File: config.mk
export PLATFORM = ihp-sg13g2
export DESIGN_NAME = mem_arbiter
export DESIGN_NICKNAME = d
export VERILOG_FILES = /design/src/rtl/mem_arbiter.sv
export SDC_FILE = /design/constraint.sdc
export NUM_CORES = 1
export LEC_CHECK = 0
export BUFFER_PORTS_ARGS = -buffer_cell sg13g2_buf_2
export CAP_MARGIN = 20
export CORE_MARGIN = 25
export CORE_UTILIZATION = 35
export CTS_BUF_LIST = sg13g2_buf_16
export DETAILED_ROUTE_END_ITERATION = 12
export SLEW_MARGIN = 20
export SYNTH_ARGS = -nofsm -noshare
export SYNTH_HDL_FRONTEND = slang
export SYNTH_SLANG_ARGS = --single-unit
File: constraint.sdc
create_clock -name clk -period 10 [get_ports clk]
set_input_delay 0.5 -clock clk [delete_from_list [all_inputs] [get_ports clk]]
set_output_delay 0.5 -clock clk [all_outputs]
set_load 0.02 [all_outputs]
File: src/rtl/mem_arbiter.sv
// Byte-serialising arbiter sharing one synchronous RAM port between IF (4-byte reads) and LS (1/2/4-byte loads/stores).
// Optional build macro MEM_ARB_IO_STALL_EN adds in_io_buffer_full, which stalls store bytes aimed at 0x30000-0x3FFFF.
module mem_arbiter #(
    parameter int ADDR_WIDTH = 32,
    parameter int DATA_WIDTH = 32
) (
    input  logic                  clk,
    input  logic                  rst,
    input  logic                  ena,
    input  logic                  in_rollback,
    input  logic                  in_if_ena,
    input  logic [ADDR_WIDTH-1:0] in_if_addr,
    output logic                  out_if_ready,
    output logic [DATA_WIDTH-1:0] out_if_data,
    input  logic                  in_ls_ena,
    input  logic                  in_ls_iswrite,
    input  logic [ADDR_WIDTH-1:0] in_ls_addr,
    input  logic [DATA_WIDTH-1:0] in_ls_write_data,
    input  logic [2:0]            in_ls_size,
    output logic                  out_ls_ready,
    output logic [DATA_WIDTH-1:0] out_ls_read_data,
`ifdef MEM_ARB_IO_STALL_EN
    input  logic                  in_io_buffer_full,
`endif
    input  logic [7:0]            in_ram_data,
    output logic [ADDR_WIDTH-1:0] out_ram_addr,
    output logic [7:0]            out_ram_data,
    output logic                  out_ram_wr
);

    typedef enum logic [1:0] {S_IDLE, S_XFER, S_DRAIN} state_t;

    state_t                state_q;
    logic                  if_pend_q, ls_pend_q;
    logic [ADDR_WIDTH-1:0] if_addr_q, ls_addr_q;
    logic [DATA_WIDTH-1:0] ls_wdata_q;
    logic                  ls_write_q;
    logic [1:0]            ls_nm1_q;

    logic                  sel_ls_q, write_q, hold_q;
    logic [ADDR_WIDTH-1:0] base_q;
    logic [DATA_WIDTH-1:0] wdata_q, rdata_q;
    logic [1:0]            nm1_q, idx_q;

    logic [ADDR_WIDTH-1:0] ram_addr_q;
    logic [7:0]            ram_data_q;
    logic                  ram_wr_q;
    logic                  if_ready_q, ls_ready_q;
    logic [DATA_WIDTH-1:0] if_data_q, ls_data_q;

    logic [1:0]            nxt_idx_d, cap_lane_d;
    logic [ADDR_WIDTH-1:0] pres_addr_d;
    logic                  pres_write_d, stall_d, if_busy_d, ls_busy_d, last_d;
    logic [DATA_WIDTH-1:0] src_wdata_d, rdata_fin_d;
    logic [7:0]            wbyte_d;

    function automatic logic [1:0] size_nm1(input logic [2:0] sz);
        case (sz)
            3'd1:    return 2'd0;
            3'd2:    return 2'd1;
            default: return 2'd3;
        endcase
    endfunction

    // Next byte to put on the RAM port: byte 0 of the winner when idle, else the following byte of the transfer.
    always_comb begin
        if_busy_d  = (state_q != S_IDLE) && !sel_ls_q;
        ls_busy_d  = (state_q != S_IDLE) && sel_ls_q;
        last_d     = (idx_q == nm1_q);
        cap_lane_d = idx_q - 2'd1;
        if (state_q == S_IDLE) begin
            nxt_idx_d    = 2'd0;
            pres_addr_d  = ls_pend_q ? ls_addr_q : if_addr_q;
            pres_write_d = ls_pend_q && ls_write_q;
            src_wdata_d  = ls_wdata_q;
        end else begin
            nxt_idx_d    = hold_q ? idx_q : idx_q + 2'd1;
            pres_addr_d  = base_q + ADDR_WIDTH'(nxt_idx_d);
            pres_write_d = write_q;
            src_wdata_d  = wdata_q;
        end
        wbyte_d = 8'h00;
        for (int b = 0; b < 4; b++) begin
            if (nxt_idx_d == 2'(b)) wbyte_d = src_wdata_d[8*b +: 8];
        end
        rdata_fin_d = rdata_q;
        for (int b = 0; b < 4; b++) begin
            if (idx_q == 2'(b)) rdata_fin_d[8*b +: 8] = in_ram_data;
        end
    end

`ifdef MEM_ARB_IO_STALL_EN
    assign stall_d = in_io_buffer_full && pres_write_d &&
                     (pres_addr_d >= ADDR_WIDTH'(32'h0003_0000)) &&
                     (pres_addr_d <= ADDR_WIDTH'(32'h0003_FFFF));
`else
    assign stall_d = 1'b0;
`endif

    always_ff @(posedge clk or posedge rst) begin
        if (rst) begin
            state_q    <= S_IDLE;
            if_pend_q  <= 1'b0;
            ls_pend_q  <= 1'b0;
            if_addr_q  <= '0;
            ls_addr_q  <= '0;
            ls_wdata_q <= '0;
            ls_write_q <= 1'b0;
            ls_nm1_q   <= 2'd0;
            sel_ls_q   <= 1'b0;
            write_q    <= 1'b0;
            hold_q     <= 1'b0;
            base_q     <= '0;
            wdata_q    <= '0;
            rdata_q    <= '0;
            nm1_q      <= 2'd0;
            idx_q      <= 2'd0;
            ram_addr_q <= '0;
            ram_data_q <= 8'h00;
            ram_wr_q   <= 1'b0;
            if_ready_q <= 1'b0;
            ls_ready_q <= 1'b0;
            if_data_q  <= '0;
            ls_data_q  <= '0;
        end else if (ena) begin
            if_ready_q <= 1'b0;
            ls_ready_q <= 1'b0;
            if_data_q  <= '0;
            ls_data_q  <= '0;

            if (in_if_ena && !if_pend_q && !if_busy_d && !in_rollback) begin
                if_pend_q <= 1'b1;
                if_addr_q <= in_if_addr;
            end
            if (in_rollback) if_pend_q <= 1'b0;
            if (in_ls_ena && !ls_pend_q && !ls_busy_d) begin
                ls_pend_q  <= 1'b1;
                ls_addr_q  <= in_ls_addr;
                ls_wdata_q <= in_ls_write_data;
                ls_write_q <= in_ls_iswrite;
                ls_nm1_q   <= size_nm1(in_ls_size);
            end

            case (state_q)
                S_IDLE: begin
                    if (ls_pend_q || (if_pend_q && !in_rollback)) begin
                        sel_ls_q   <= ls_pend_q;
                        base_q     <= pres_addr_d;
                        write_q    <= pres_write_d;
                        wdata_q    <= ls_wdata_q;
                        nm1_q      <= ls_pend_q ? ls_nm1_q : 2'd3;
                        idx_q      <= 2'd0;
                        rdata_q    <= '0;
                        ram_addr_q <= pres_addr_d;
                        hold_q     <= stall_d;
                        ram_wr_q   <= pres_write_d && !stall_d;
                        ram_data_q <= (pres_write_d && !stall_d) ? wbyte_d : 8'h00;
                        state_q    <= S_XFER;
                        if (ls_pend_q) ls_pend_q <= 1'b0;
                        else           if_pend_q <= 1'b0;
                    end
                end
                S_XFER: begin
                    if (!sel_ls_q && in_rollback) begin
                        ram_wr_q   <= 1'b0;
                        ram_data_q <= 8'h00;
                        state_q    <= S_IDLE;
                    end else begin
                        // Byte idx-1 was presented last cycle, so its read data is on in_ram_data now.
                        if (!write_q && idx_q != 2'd0) begin
                            for (int b = 0; b < 4; b++) begin
                                if (cap_lane_d == 2'(b)) rdata_q[8*b +: 8] <= in_ram_data;
                            end
                        end
                        if (!hold_q && last_d) begin
                            ram_wr_q   <= 1'b0;
                            ram_data_q <= 8'h00;
                            if (write_q) begin
                                ls_ready_q <= 1'b1;
                                state_q    <= S_IDLE;
                            end else begin
                                state_q    <= S_DRAIN;
                            end
                        end else begin
                            idx_q      <= nxt_idx_d;
                            ram_addr_q <= pres_addr_d;
                            hold_q     <= stall_d;
                            ram_wr_q   <= write_q && !stall_d;
                            ram_data_q <= (write_q && !stall_d) ? wbyte_d : 8'h00;
                        end
                    end
                end
                S_DRAIN: begin
                    state_q <= S_IDLE;
                    if (sel_ls_q) begin
                        ls_ready_q <= 1'b1;
                        ls_data_q  <= rdata_fin_d;
                    end else if (!in_rollback) begin
                        if_ready_q <= 1'b1;
                        if_data_q  <= rdata_fin_d;
                    end
                end
                default: state_q <= S_IDLE;
            endcase
        end
    end

    assign out_ram_addr     = ram_addr_q;
    assign out_ram_data     = ram_data_q;
    assign out_ram_wr       = ram_wr_q;
    assign out_if_ready     = if_ready_q;
    assign out_if_data      = if_data_q;
    assign out_ls_ready     = ls_ready_q;
    assign out_ls_read_data = ls_data_q;

endmodule

; ---- After elaboration in Yosys (flattened, before gate mapping)
; Cells that the tools add are included.
[totals]
register_bits = 313
output_inout_bits = 107
inputBits = 114
word_cells = 163
[classes]
n_eq_ne = 23
mux = 73
n_addsub = 3
n_reduce_logical = 38
[ops]
columns = op, n
row1 = two-way mux 32 bit, 14
row2 = two-way mux 8 bit, 17
row3 = case mux 32 bit (2 select lines), 2
row4 = adder 32 x 2 -> 32 bit, 1
row5 = AND reduction 6 bit, 4
row6 = two-way mux 1 bit, 23
row7 = two-way mux 2 bit, 10
row8 = case mux 8 bit (2 select lines), 1
row9 = == test 2 bit (second input constant), 7
row10 = != test 2 bit (second input constant), 7
row11 = logical AND 1 bit, 12
row12 = case mux 2 bit (2 select lines), 3
row13 = AND reduction 3 bit, 3
row14 = == test 2 x 1 -> 1 bit (second input constant), 4
row15 = zero test 1 bit, 8
row16 = zero test 2 bit, 4
row17 = case mux 1 bit (2 select lines), 3
row18 = nonzero test 2 bit, 3
row19 = AND reduction 5 bit, 1
row20 = AND reduction 2 bit, 2
row21 = == test 3 x 1 -> 1 bit (second input constant), 1
row22 = == test 3 x 2 -> 1 bit (second input constant), 1
row23 = != test 3 bit (second input constant), 1
row24 = adder 2 x 1 -> 2 bit (second input constant), 1
row25 = other kinds (4), 4

; ---- Depth between registers and ports, before layout
; Gate-level depths: netlist (run 1).
[depth]
ltp_word = 12
depth_mapped = 10

; ---- Worst setup path before layout (run 1)
; OpenSTA, ideal clock, no wires.
[synth_timing]
kind = in2reg
from = input in_rollback
to = register wdata_q[10]
path_stages = 9
t_required_ns = 9.878
arrival_ns = 1.401
path_slack_ns = 8.477
cell_sequence = buf_2 nand2b_1 a21oi_1 buf_2 and2_1 buf_4 buf_8 buf_4 mux2_1
[synth_via]
elab_chain_cells = 4
[synth_lines]
columns = item, line_no
row1 = "start, declared", 10  ; input logic in_rollback,
row2 = zero test 1 bit, n/a
row3 = logical AND 1 bit, 146  ; if (ls_pend_q || (if_pend_q && !in_rollback)) begin
row4 = logical OR 1 bit, 146
row5 = AND reduction 3 bit (no source line), n/a
row6 = "end signal, assigned", 150  ; wdata_q <= ls_wdata_q;
row7 = "end, declared", 42  ; logic [DATA_WIDTH-1:0] wdata_q, rdata_q;
; Every way passes these cells.
; A chain may end at the register's enable or synchronous reset.

; ---- Final worst setup path (run 1)
[layout_timing]
from = register idx_q[0]
to = register ram_addr_q[28] (netlist: out_ram_addr[28])
[layout_via]
elab_chain_cells = 7
elab_cells_between_ends = 12
[layout_lines]
columns = item, line_no
row1 = "start, declared", 43  ; logic [1:0] nm1_q, idx_q;
row2 = "start signal, assigned", 185  ; idx_q <= nxt_idx_d;
row3 = adder 2 x 1 -> 2 bit, 77  ; nxt_idx_d = hold_q ? idx_q : idx_q + 2'd1;
row4 = two-way mux 2 bit, 77
row5 = adder 32 x 2 -> 32 bit, 78  ; pres_addr_d = base_q + ADDR_WIDTH'(nxt_idx_d);
row6 = two-way mux 32 bit, 71  ; if (state_q == S_IDLE) begin
row7 = two-way mux 32 bit, 175  ; if (!hold_q && last_d) begin
row8 = two-way mux 32 bit, 164  ; if (!sel_ls_q && in_rollback) begin
row9 = case mux 32 bit (2 select lines), 144  ; case (state_q)
row10 = "end signal, assigned", 154  ; ram_addr_q <= pres_addr_d;
row11 = "end signal, assigned", 186  ; ram_addr_q <= pres_addr_d;
row12 = "end, declared", 45  ; logic [ADDR_WIDTH-1:0] ram_addr_q;
; Parallel ways exist; a longest one is shown, timed or not. The select of a mux whose other input is x is not followed.

==> impl_results.md, run 1 <==
* Status: completed
* DIE HEIGHT at 321 microns
* Netlist cell types at 35
* LEAKAGE at 2880 nW
* Synth area leaders: dfrbpq_1 59%, mux2_1 17%, a22oi_1 3.8%
* Net Count, Synth at 1285
* Final setup viols at 0
* Port buffer count at 220
* Crit path kind: reg2reg
* CTS tree: built
* Most used cell, CP: buf_1
* Worst setup EP type: flop
* GR Overflow Total at 0
* Tapcell Cnt at 0
* Slew Limit Fails at 0
* Share of cells above drive strength 1 at 18.5%
* Seq/Total Area, Yosys at 59.4%
* Most common cell after layout, fill and taps aside: dfrbpq_1
* Worst path cell trace: buf_1, and2_2, a221oi_1, nand4_1, buf_1, buf_1, or4_1, nand3_1
* Worst skew pair latency at 0.27 ns
* CTS H-tree depth at 3
* Sw Share at 23.5%
* Top-area cell type share of the netlist area at 59.4%
* Setup bufs post-CTS at 0
* Pwr Density at 159 mW/mm^2
* CTS buffer count at 48
* Hold crit path type: reg2reg
* Placed cell count at ~1400
* Worst VDD drop at 2.45 mV
* Metal2 wire length at 28.2 mm
* DP HPWL at ~43 mm
* Clock share of power at approximately 23%
* Via count of the first global-routing pass at 10700
* Reg power frac at 53.3%
* RSZ-0062 raised after global routing: false
* P_int at 3.63 mW
* Metal3 WL at 24.6 mm
* First-pass GRT wire length at 80.7 mm
* Critical path required time at slightly above 10 ns
* Fmax at 428 MHz
* Max-cap violations at 0
* Gpl congestion at ~0.53
* Arrival @ worst endpoint at 2.48 ns
* Drt pass-1 iters at 4
* Tightest Pin Transition at 0.662 ns
* Via count at 9666
* # rows at 71
* Chip Width at around 320 microns
* Final ANT Viol Nets at 0
* Clock Pin Slew Worst Setup and Hold Paths at 0.02 ns
* Hold Fails Final Rpt at 0
* Clk buf depth at 3
* Mean Syn Cell Area at 22.0 sq um
* # fillers at ~4300
* Combinational share of power at roughly a quarter
* Most frequent cells in the layout: 312 x dfrbpq_1, 248 x mux2_1, 220 x buf_2
* WL final at ~54 mm
* GRT Util Overall at 6.76%
* Final Util at about two fifths
* Sinks on Clock Net at 312
* Yosys warning total at 1
* Crit path max fanout at 8
* Slew headroom at around three quarters
* Core region area at 0.0727 sq mm
* Mapped Area at 0.0257 sq mm
* Die footprint at between 0.1 and 0.15 sq mm
* Final period util at 23.4%
* Fin Setup TNS at 0 ns
* Post-synthesis register bit count at 312
* Drt wl/cell at 36.6 microns
* Yosys top cell by area: dfrbpq_1
* Nets at 1593
* Antenna violations before repair at 0
* Fin crit period at ~2.3 ns
* Iter 0 DRT Violations at 505
* Slowest CP cell: nand4_1
* Sw power at 1.11 mW
* CP startpoint kind: flop
* WP buf/inv at 3
* Metal4 WL at ~1.2 mm
* Vias per inst at approximately 6.5
* Diode count at 0
* Largest net degree at the start of global routing at 9
* Post-CTS sizing at 0
* Non-filler cells, final at about 1500
* CTS root buffer: buf_16
* Slowest Stage Delay on Critical Path at 0.54 ns
* Layout Skew at 0.00678 ns
* Ys flop type: dfrbpq_1
* I/O Pins at 221
* Initial Utilization at a little over a third
* Syn Inst Count at 1171
* Area grow syn2layout at 16.3%
* DRC Markers at 0
* Max-fanout violation count at 0
* Hold_buf cts at 0
* CP top delay family: simple AND/OR/NAND/NOR gates
==> worst reg2reg max path: cells and delay by family, from the launching register on <==
kind	cells	stage delay [ns]
AND/OR/NAND/NOR	4	1.00
buffers and inverters	3	0.56
AO/OA/AOI/OAI	1	0.43
flip-flops	1	0.22
==> metal layers <==
metal	part of all wire [%]	GRT usage, %	up-vias
Metal5	0.0056	0	-
Metal4	2.2	0.161	2
Metal3	46	11.1	135
Metal2	52	16.2	4525
Metal1	-	-	5004
==> state kept, by name, summed over array words and instances, names as in the netlist, 8 cells and up <==
register / cells
out_ram_data: 8
base_q: 32
wdata_q: 32
out_ls_read_data: 32
ls_addr_q: 32
if_addr_q: 32
out_if_data: 32
ls_wdata_q: 32
rdata_q: 32
out_ram_addr: 32
==> path summary, 6_finish.rpt <==
| kind | from | endpoint | slack (ns) | depth (start not counted) |
|---|---|---|---|---|
| worst max-delay path | idx_q[0]$_DFFE_PP0P_ | out_ram_addr[28]$_DFFE_PP0P_ | 7.66 | 8 |
| worst max register to register | idx_q[0]$_DFFE_PP0P_ | out_ram_addr[28]$_DFFE_PP0P_ | 7.66 | 8 |
| worst min-delay path | rdata_q[24]$_DFFE_PP0P_ | rdata_q[24]$_DFFE_PP0P_ | 0.27 | 1 |
| max in group asynchronous | rst | out_ram_addr[13]$_DFFE_PP0P_ | 8.02 | 8 |
| min in group asynchronous | rst | out_if_data[28]$_DFFE_PP0P_ | 0.58 | 2 |
| worst min register to register | rdata_q[24]$_DFFE_PP0P_ | rdata_q[24]$_DFFE_PP0P_ | 0.27 | 1 |
==> synthesized netlist by cell type, types with 10 or more instances <==
| master | count |
|---|---|
| a21o_1 | 10 |
| a21oi_1 | 22 |
| a22oi_1 | 90 |
| and2_1 | 42 |
| buf_1 | 29 |
| buf_2 | 56 |
| dfrbpq_1 | 312 |
| inv_1 | 84 |
| mux2_1 | 248 |
| nand2_1 | 51 |
| nand3_1 | 31 |
| nand4_1 | 21 |
| nor2_1 | 14 |
| o21ai_1 | 58 |
| xnor2_1 | 12 |
==> metrics by stage <==
stage	hold WS, ns	instance area, sq um	setup WS (ns)	total power, mW
finish	0.269	29900	7.66	4.75
global route	0.283	29900	7.50	4.96
CTS	0.273	29900	7.68	4.78
detailed placement	0.265	27700	7.69	3.69
global placement	0.263	27700	7.75	3.67
floorplan	0.254	25700	4.03	3.41
==> cell type report <==
cell class | count | area [sq um] | area share (%)
sequential | 312 | 15300 | 51.1
multi-input combinational | 674 | 8970 | 30.0
timing repair buffer | 359 | 3000 | 10.0
clock buffer | 49 | 2220 | 7.42
inverter | 84 | 457 | 1.53
==> logic make-up (layout without fill, tap and decap cells) <==
group | Yosys count | count (layout) | share of synthesized area (%)
and+or+nand+nor | 217 | 217 | 7.88
DFF | 312 | 312 | 59.4
xor gates and xnor gates | 15 | 15 | 0.846
muxes | 256 | 256 | 18.7
buffers and inverters | 185 | 492 | 5.80
AOI/OAI and AO/OA | 186 | 186 | 7.44
==> power by group through the flow <==
stage / Clock, mW / Combinational, mW / Sequential [mW]
2_1_floorplan: 0 / 0.872 / 2.53
3_3_place_gp: 0 / 1.13 / 2.54
3_5_place_dp: 0 / 1.14 / 2.55
4_1_cts: 1.09 / 1.15 / 2.54
5_1_grt: 1.13 / 1.25 / 2.58
6_report: 1.08 / 1.14 / 2.53
Note: power is estimated with default switching activity, not from simulation.
==> run 2: changes to the inputs <==
--- a/config.mk
+++ b/config.mk
@@ -5,6 +5,7 @@
 export SDC_FILE = /design/constraint.sdc
 export NUM_CORES = 1
 export LEC_CHECK = 0
+export ABC_AREA = 1
 export BUFFER_PORTS_ARGS = -buffer_cell sg13g2_buf_2
 export CAP_MARGIN = 20
 export CORE_MARGIN = 25
==> constraint.sdc (replaced) <==
create_clock -name clk -period 2.05 [get_ports clk]
set_input_delay 0.1025 -clock clk [delete_from_list [all_inputs] [get_ports clk]]
set_output_delay 0.1025 -clock clk [all_outputs]
set_load 0.02 [all_outputs]
==> run 2 against run 1 <==
  * The run now ends with negative setup slack unresolved
  * Die area decreased by 1.5%
  * Total power increased to 4.9 times the previous value
  * Sequential power increased to 4.9 times the previous value
  * Flip-flop and latch count unchanged
  * Sequential share of layout area decreased by 2.9 points
  * Fmax increased by 12%
  * Utilization increased by 3.5 points
  * Critical path depth increased by 11
  * Largest cell class unchanged
  * Highest routed layer is now Metal4
==> impl_results.md, run 2 <==
* Top-area cell type share of the netlist area at 60.4% (+1.0 points)
* Gpl congestion at 0.554 (+5.2%)
* Crit path kind: reg2reg
* CTS root buffer: buf_16
* Sink of the worst hold path: if_addr_q[29]$_DFFE_PP0P_
* I/O Pins at 221 (unchanged)
* Die footprint at 0.102 sq mm (-1.5%)
* Final period util at 102% (+78 points)
* RSZ-0062 raised after global routing: true
* Drt wl/cell at 30.3 microns (-17%)
* CTS tree: built
* Net Count, Synth at 1513 (+18%)
* Drt pass-1 iters at 5 (+1)
* Critical path required time at 2.19 ns (-7.95 ns)
* Iter 0 DRT Violations at 541 (+7.1%)
* CTS H-tree depth at 3 (unchanged)
* Min-delay src: in_if_addr[29]
* CP startpoint kind: flop
* Mean Syn Cell Area at 18.1 sq um (-18%)
* First-pass GRT wire length at 84.4 mm (+4.6%)
* Reg-to-Reg End: out_ram_addr[30]$_DFFE_PP0P_
* Max-cap violations at 0 (unchanged)
* Hold crit path type: in2reg
* Fin crit period at 2.08 ns (-0.253 ns)
* Area after DPL at 0.0281 sq mm (+1.5%)
* Port buffer count at 220 (unchanged)
* Initial Utilization at 35.6% (+0.20 points)
* Arrival @ worst endpoint at 2.22 ns (-0.26 ns)
* Yosys warning total at 1 (unchanged)
* Clk buf depth at 3 (unchanged)
* Via count at 11000 (+14%)
* Antenna violations before repair at 0 (unchanged)
* Final WS setup at -0.0348 ns (-7.70 ns)
* Worst setup EP type: flop
* Synth area leaders: dfrbpq_1 60%, mux2_1 10%, o21ai_1 8.1%
* # fillers at 4125 (-3.4%)
* Max-fanout violation count at 0 (unchanged)
* Crit path max fanout at 4 (-4)
* Via count of the first global-routing pass at 11700 (+9.2%)
* Worst skew pair latency at 0.27 ns (about the same)
* Hold Fails Final Rpt at 0 (unchanged)
* Vias per inst at 5.90 (-9.8%)
* Area grow syn2layout at 25.4%
* Path depth of the worst reg2reg path at 19 (+11)
* Hold path cells at 2 (+1)
* GRT Util Overall at 7.10% (+0.34 points)
* Mapped Area at 0.0253 sq mm (-1.7%)
* Reg2reg setup slack at -0.03 ns (-7.70 ns)
* Slew Limit Fails at 0 (unchanged)
* PnR Total Power at 23.1 mW (+390%)
* Diode count at 0 (unchanged)
* Crit path launch: idx_q[0]$_DFFE_PP0P_
* Multi-input combinational cell area at 0.00857 sq mm (-4.5%)
* Failing checks: negative setup slack
* Layout Skew at 0.00680 ns (+0.0000255 ns)
* Non-filler cells, final at 1862 (+26%)
* Placed cell count at 1722 (+21%)
* Largest net degree at the start of global routing at 9 (unchanged)
* Status: finished, violations left
* Ys flop type: dfrbpq_1
* Post-synth top cells: 312 x dfrbpq_1, 227 x o21ai_1, 226 x nand2_1
* LEAKAGE at 2680 nW (-7.0%)
* DIE HEIGHT at 319 microns (-0.73%)
* Seq/Total Area, Yosys at 60.4% (+1.0 points)
* Worst VDD drop at 12.1 mV (+390%)
* Netlist cell types at 27 (-23%)
* Final ANT Viol Nets at 0 (unchanged)
* CTS buffer count at 48 (unchanged)
* Most common cell after layout, fill and taps aside: dfrbpq_1
* Critical R2R Launch: idx_q[0]$_DFFE_PP0P_
* Share of cells above drive strength 1 at 17.6% (-0.92 points)
* Most frequent cells in the layout: 311 x dfrbpq_1, 235 x buf_2, 227 x o21ai_1
* Sinks on Clock Net at 312 (unchanged)
* Clock Pin Slew Worst Setup and Hold Paths at 0.03 ns (about the same)
* GR Overflow Total at 0 (unchanged)
* DRC Markers at 0 (unchanged)
* Yosys top cell by area: dfrbpq_1
* # rows at 70 (-1.4%)
* Slew headroom at 83.1% (+9.5 points)
* WL final at 56.3 mm (+4.3%)
* Fmax at 480 MHz (+12%)
* Tightest Pin Transition at 0.423 ns (-0.239 ns)
* Final setup viols at 8 (+8)
* DP HPWL at 44.0 mm (+3.0%)
* Chip Width at 319 microns (-0.73%)
* Final Util at 44.7% (+3.5 points)
* Register area at 0.0153 sq mm (about the same)
* Syn Inst Count at 1399 (+19%)
* Post-Layout Inst Area at 0.0317 sq mm (+6.0%)
* Tapcell Cnt at 0 (unchanged)
* Core region area at 0.0710 sq mm (-2.3%)
* Most common cell in the netlist: dfrbpq_1
* Post-synthesis register bit count at 312 (unchanged)
* Pwr Density at 727 mW/mm^2 (+360%)
* Nets at 1977 (+24%)
run 2: changes by cell type in the layout (fill, tap and decap cells not counted), moves of 14 or more:
cell           before  now
nand2_1            51  214
a22oi_1            90   11
dlygate4sd3_1       0   67
buf_2             220  235
nor2_1             14   86
mux2_1            248  141
nand2_2             0   14
and2_1             42    1
nand2b_1            4   21
o21ai_1            58  227
buf_1             139  182
nand4_1            21    7
inv_1              84  159
run 2: routing by layer:
metal | track usage [%] | routed length, microns | vias up
Metal1 | - | - | 5775
Metal2 | 16.5 | 28600 | 5052
Metal3 | 12.3 | 26900 | 157
Metal4 | 0 | 807 | 0
Metal5 | 0 | 0 | -
run 2: critical path: stages (launching register included):
cell	delay, ns
dfrbpq_2	0.18
xnor2_1	0.14
nor2_2	0.09
a21oi_2	0.05
nor3_2	0.13
nand4_1	0.11
buf_2	0.11
nor3_2	0.09
nand4_1	0.10
buf_2	0.11
nor3_2	0.11
nand4_1	0.15
buf_1	0.11
nor3_2	0.13
nand2_2	0.08
buf_1	0.08
nand3_1	0.04
nand2_1	0.07
nand2_1	0.04
o21ai_1	0.04
run 2: area by class of cell:
cell class | instances | area share (%)
clock buffer | 49 | 7.00
inverter | 165 | 2.88
multi-input combinational | 843 | 27.0
sequential | 312 | 48.2
timing repair buffer | 493 | 14.9
run 2: power by group:
group          internal [mW]  switching (mW)
Combinational           2.44            3.05
Sequential              11.4           0.843
Clock                   3.48            1.80
Total                   17.4            5.69
run 2: cells by family (layout without fill, tap and decap cells):
| kind of cell | count (synthesis) | count (layout) | share of synthesized area, % |
|---|---|---|---|
| compound gates | 280 | 280 | 10.3 |
| xor+xnor | 4 | 4 | 0.229 |
| buf+inv | 244 | 707 | 6.01 |
| flops | 312 | 312 | 60.4 |
| mux | 141 | 141 | 10.1 |
| simple gates | 418 | 418 | 12.9 |
run 2: timing repair:
action	CTS	global route
resized for setup	12	20
pin swaps	10	15
setup buffers	20	9
hold buffers	67	0
hold endpoints to repair	67	0
setup endpoints to repair	19	45
run 2: worst max path at each step:
| stage | to | slack (ns) |
|---|---|---|
| 2_1_floorplan | out_ram_addr[31]$_DFFE_PP0P_ | 0.007 |
| 3_3_place_gp | out_ram_addr[28]$_DFFE_PP0P_ | -0.03 |
| 3_5_place_dp | base_q[28]$_DFFE_PP0P_ | -0.12 |
| 4_1_cts | out_ram_addr[31]$_DFFE_PP0P_ | -0.09 |
| 5_1_grt | base_q[27]$_DFFE_PP0P_ | -0.20 |
| 6_report | out_ram_addr[30]$_DFFE_PP0P_ | -0.03 |
run 2: through the flow:
step / hold slack, ns / setup slack, ns / setup TNS, ns
final: 0.0322 / -0.0348 / -0.144
after global routing: 0.00251 / -0.203 / -4.37
after CTS: 0.000592 / -0.0854 / -0.333
after detailed placement: 0.267 / -0.122 / -1.01
after global placement: 0.266 / -0.0260 / -0.0490
after floorplan: 0.202 / 0.00683 / 0
==> run 3: changes to the inputs <==
--- a/config.mk
+++ b/config.mk
@@ -12,6 +12,7 @@
 export CORE_UTILIZATION = 35
 export CTS_BUF_LIST = sg13g2_buf_16
 export DETAILED_ROUTE_END_ITERATION = 12
+export HOLD_SLACK_MARGIN = 0.15
 export SLEW_MARGIN = 20
 export SYNTH_ARGS = -nofsm -noshare
 export SYNTH_HDL_FRONTEND = slang
==> run 3 against run 2 <==
  * The run still ends with negative setup slack unresolved
  * Combinational power is 1% higher
  * Count of clock-buffer cells in the layout unchanged
  * Critical endpoint unchanged
  * Final area rose by 2.2%
  * Register-to-register slack barely moved
  * Critical path type unchanged
  * Die area did not move
  * Highest routed layer unchanged
  * Sequential power about the same
  * Wire length increased by 1.7%
==> impl_results.md, run 3 (synthesis gave the netlist of run 2 again) <==
* Status: finished, violations left
* Failing checks: negative setup slack
* Tapcell Cnt at 0 (unchanged)
* First-pass GRT wire length at 85.7 mm (+1.6%)
* CTS tree: built
* Largest net degree at the start of global routing at 9 (unchanged)
* Crit path max fanout at 4 (unchanged)
* Drt pass-1 iters at 5 (unchanged)
* # rows at 70 (unchanged)
* WHS at 0.187 ns (+0.155 ns)
* Final ANT Viol Nets at 0 (unchanged)
* # fillers at 4058 (-1.6%)
* Clock Pin Slew Worst Setup and Hold Paths at 0.02 ns (about the same)
* Metal3 WL at 27.1 mm (+0.92%)
* Vias per inst at 5.84 (-0.93%)
* Most common cell after layout, fill and taps aside: dfrbpq_1
* Port buffer count at 220 (unchanged)
* Tightest Pin Transition at 0.425 ns (+0.00229 ns)
* Antenna violations before repair at 0 (unchanged)
* Chip Width at 319 microns (unchanged)
* Sinks on Clock Net at 312 (unchanged)
* PnR Total Power at 23.1 mW (+0.28%)
* Worst VDD drop at 12.3 mV (+1.6%)
* Nets at 2019 (+2.1%)
* Pwr Density at 713 mW/mm^2 (-1.8%)
* I/O Pins at 221 (unchanged)
* Drt wl/cell at 30.1 microns (-0.57%)
* Area grow syn2layout at 28.1%
* Most frequent cells in the layout: 311 x dfrbpq_1, 235 x buf_2, 227 x o21ai_1
* GRT Util Overall at 7.21% (+0.10 points)
* Max-fanout violation count at 0 (unchanged)
* Iter 0 DRT Violations at 563 (+4.1%)
* CP startpoint kind: flop
* Fmax at 479 MHz (-0.11%)
* Hold crit path type: in2reg
* Hold Fails Final Rpt at 0 (unchanged)
* Initial Utilization at 35.6% (unchanged)
* Metal4 WL at 905 microns (+12%)
* Share of cells above drive strength 1 at 17.2% (-0.39 points)
* Layout Skew at 0.00619 ns (-0.000615 ns)
* Metal2 wire length at 29.2 mm (+2.1%)
* DP HPWL at 44.0 mm (unchanged)
* CTS root buffer: buf_16
* DRC Markers at 0 (unchanged)
* Core region area at 0.0710 sq mm (unchanged)
* Slew Limit Fails at 0 (unchanged)
* CTS buffer count at 48 (unchanged)
* DIE HEIGHT at 319 microns (unchanged)
* Final period util at 102% (+0.11 points)
* RSZ-0062 raised after global routing: true
* Fin crit period at 2.09 ns (+0.00231 ns)
* Arrival @ worst endpoint at 2.22 ns (about the same)
* Diode count at 0 (unchanged)
* Worst setup EP type: flop
* Critical path required time at 2.19 ns (about the same)
* Via count at 11100 (+1.3%)
* Crit path kind: reg2reg
* Via count of the first global-routing pass at 11900 (+1.6%)
* Slew headroom at 83.0% (-0.091 points)
* Worst skew pair latency at 0.26 ns (about the same)
* Final WS setup at -0.0371 ns (-0.00231 ns)
* Final setup viols at 11 (+3)
* GR Overflow Total at 0 (unchanged)
* Clk buf depth at 3 (unchanged)
* Gpl congestion at 0.554 (unchanged)
* Max-cap violations at 0 (unchanged)
* WL final at 57.3 mm (+1.7%)
* LEAKAGE at 2650 nW (-0.87%)
* Die footprint at 0.102 sq mm (unchanged)
* CTS H-tree depth at 3 (unchanged)
-- run 3: cell count changes in the layout (fill, tap and decap cells not counted), sizes merged --
cell / previous run / this run
dlygate4sd3: 67 / 109
-- run 3: per-layer routing --
layer	global-route usage [%]	up-vias	share of wire (%)
Metal5	0	-	0
Metal4	0	0	1.6
Metal2	16.9	5114	51
Metal1	-	5852	-
Metal3	12.3	161	47
-- run 3: what timing repair did --
| item | CTS | global route |
|---|---|---|
| gates resized for setup | 12 | 20 |
| setup buffers | 20 | 9 |
| pin swaps | 10 | 15 |
| hold buffers | 109 | 0 |
| endpoints found under the hold margin | 125 | 0 |
| endpoints found under the setup margin | 19 | 45 |
-- run 3: critical path, stage by stage, from the launching register on --
cell and delay [ns]:
dfrbpq_2 0.18, xnor2_1 0.14, nor2_2 0.09, a21oi_2 0.05, nor3_2 0.13, nand4_1 0.11, buf_2 0.11, nor3_2 0.09
nand4_1 0.10, buf_2 0.10, nor3_2 0.12, nand4_1 0.15, buf_1 0.11, nor3_2 0.13, nand2_2 0.08, buf_1 0.08
nand3_1 0.04, nand2_1 0.07, nand2_1 0.04, o21ai_1 0.04
-- run 3: final timing paths --
| check | start | end | slack [ns] | cells past startpoint |
|---|---|---|---|---|
| min in group asynchronous | rst | out_ram_data[2]$_DFFE_PP0P_ | 0.48 | 3 |
| worst max-delay path | idx_q[0]$_DFFE_PP0P_ | out_ram_addr[30]$_DFFE_PP0P_ | -0.04 | 19 |
| worst min-delay path | ena | if_pend_q$_DFFE_PP0P_ | 0.19 | 3 |
| worst max register to register | idx_q[0]$_DFFE_PP0P_ | out_ram_addr[30]$_DFFE_PP0P_ | -0.04 | 19 |
| max in group asynchronous | rst | if_addr_q[0]$_DFFE_PP0P_ | 0.82 | 7 |
| worst min register to register | rdata_q[30]$_DFFE_PP0P_ | rdata_q[30]$_DFFE_PP0P_ | 0.27 | 1 |
-- run 3: area by class of cell --
class | instances | area, sq um | area share [%]
flip-flops and latches | 312 | 15300 | 47.2
multi-input cells | 843 | 8570 | 26.4
repair buffers | 535 | 5430 | 16.7
clock buffers | 49 | 2220 | 6.86
inverters | 165 | 913 | 2.82
-- run 3: per-stage QoR --
step,setup TNS (ns),util [%],setup WS [ns],area [sq um],std cells
2_1_floorplan,0,-,0.00683,25300,1399
3_3_place_gp,-0.0490,39.6,-0.0260,28100,1722
3_5_place_dp,-1.01,39.6,-0.122,28100,1722
4_1_cts,-0.333,45.5,-0.0854,32300,1900
5_1_grt,-4.37,45.7,-0.203,32400,1904
6_report,-0.215,45.7,-0.0371,32400,1904
-- run 3: where the power goes --
| part | internal [mW] | switching [mW] | total (mW) |
|---|---|---|---|
| clock network | 3.48 | 1.80 | 5.28 |
| logic | 2.49 | 3.06 | 5.55 |
| registers | 11.4 | 0.850 | 12.3 |
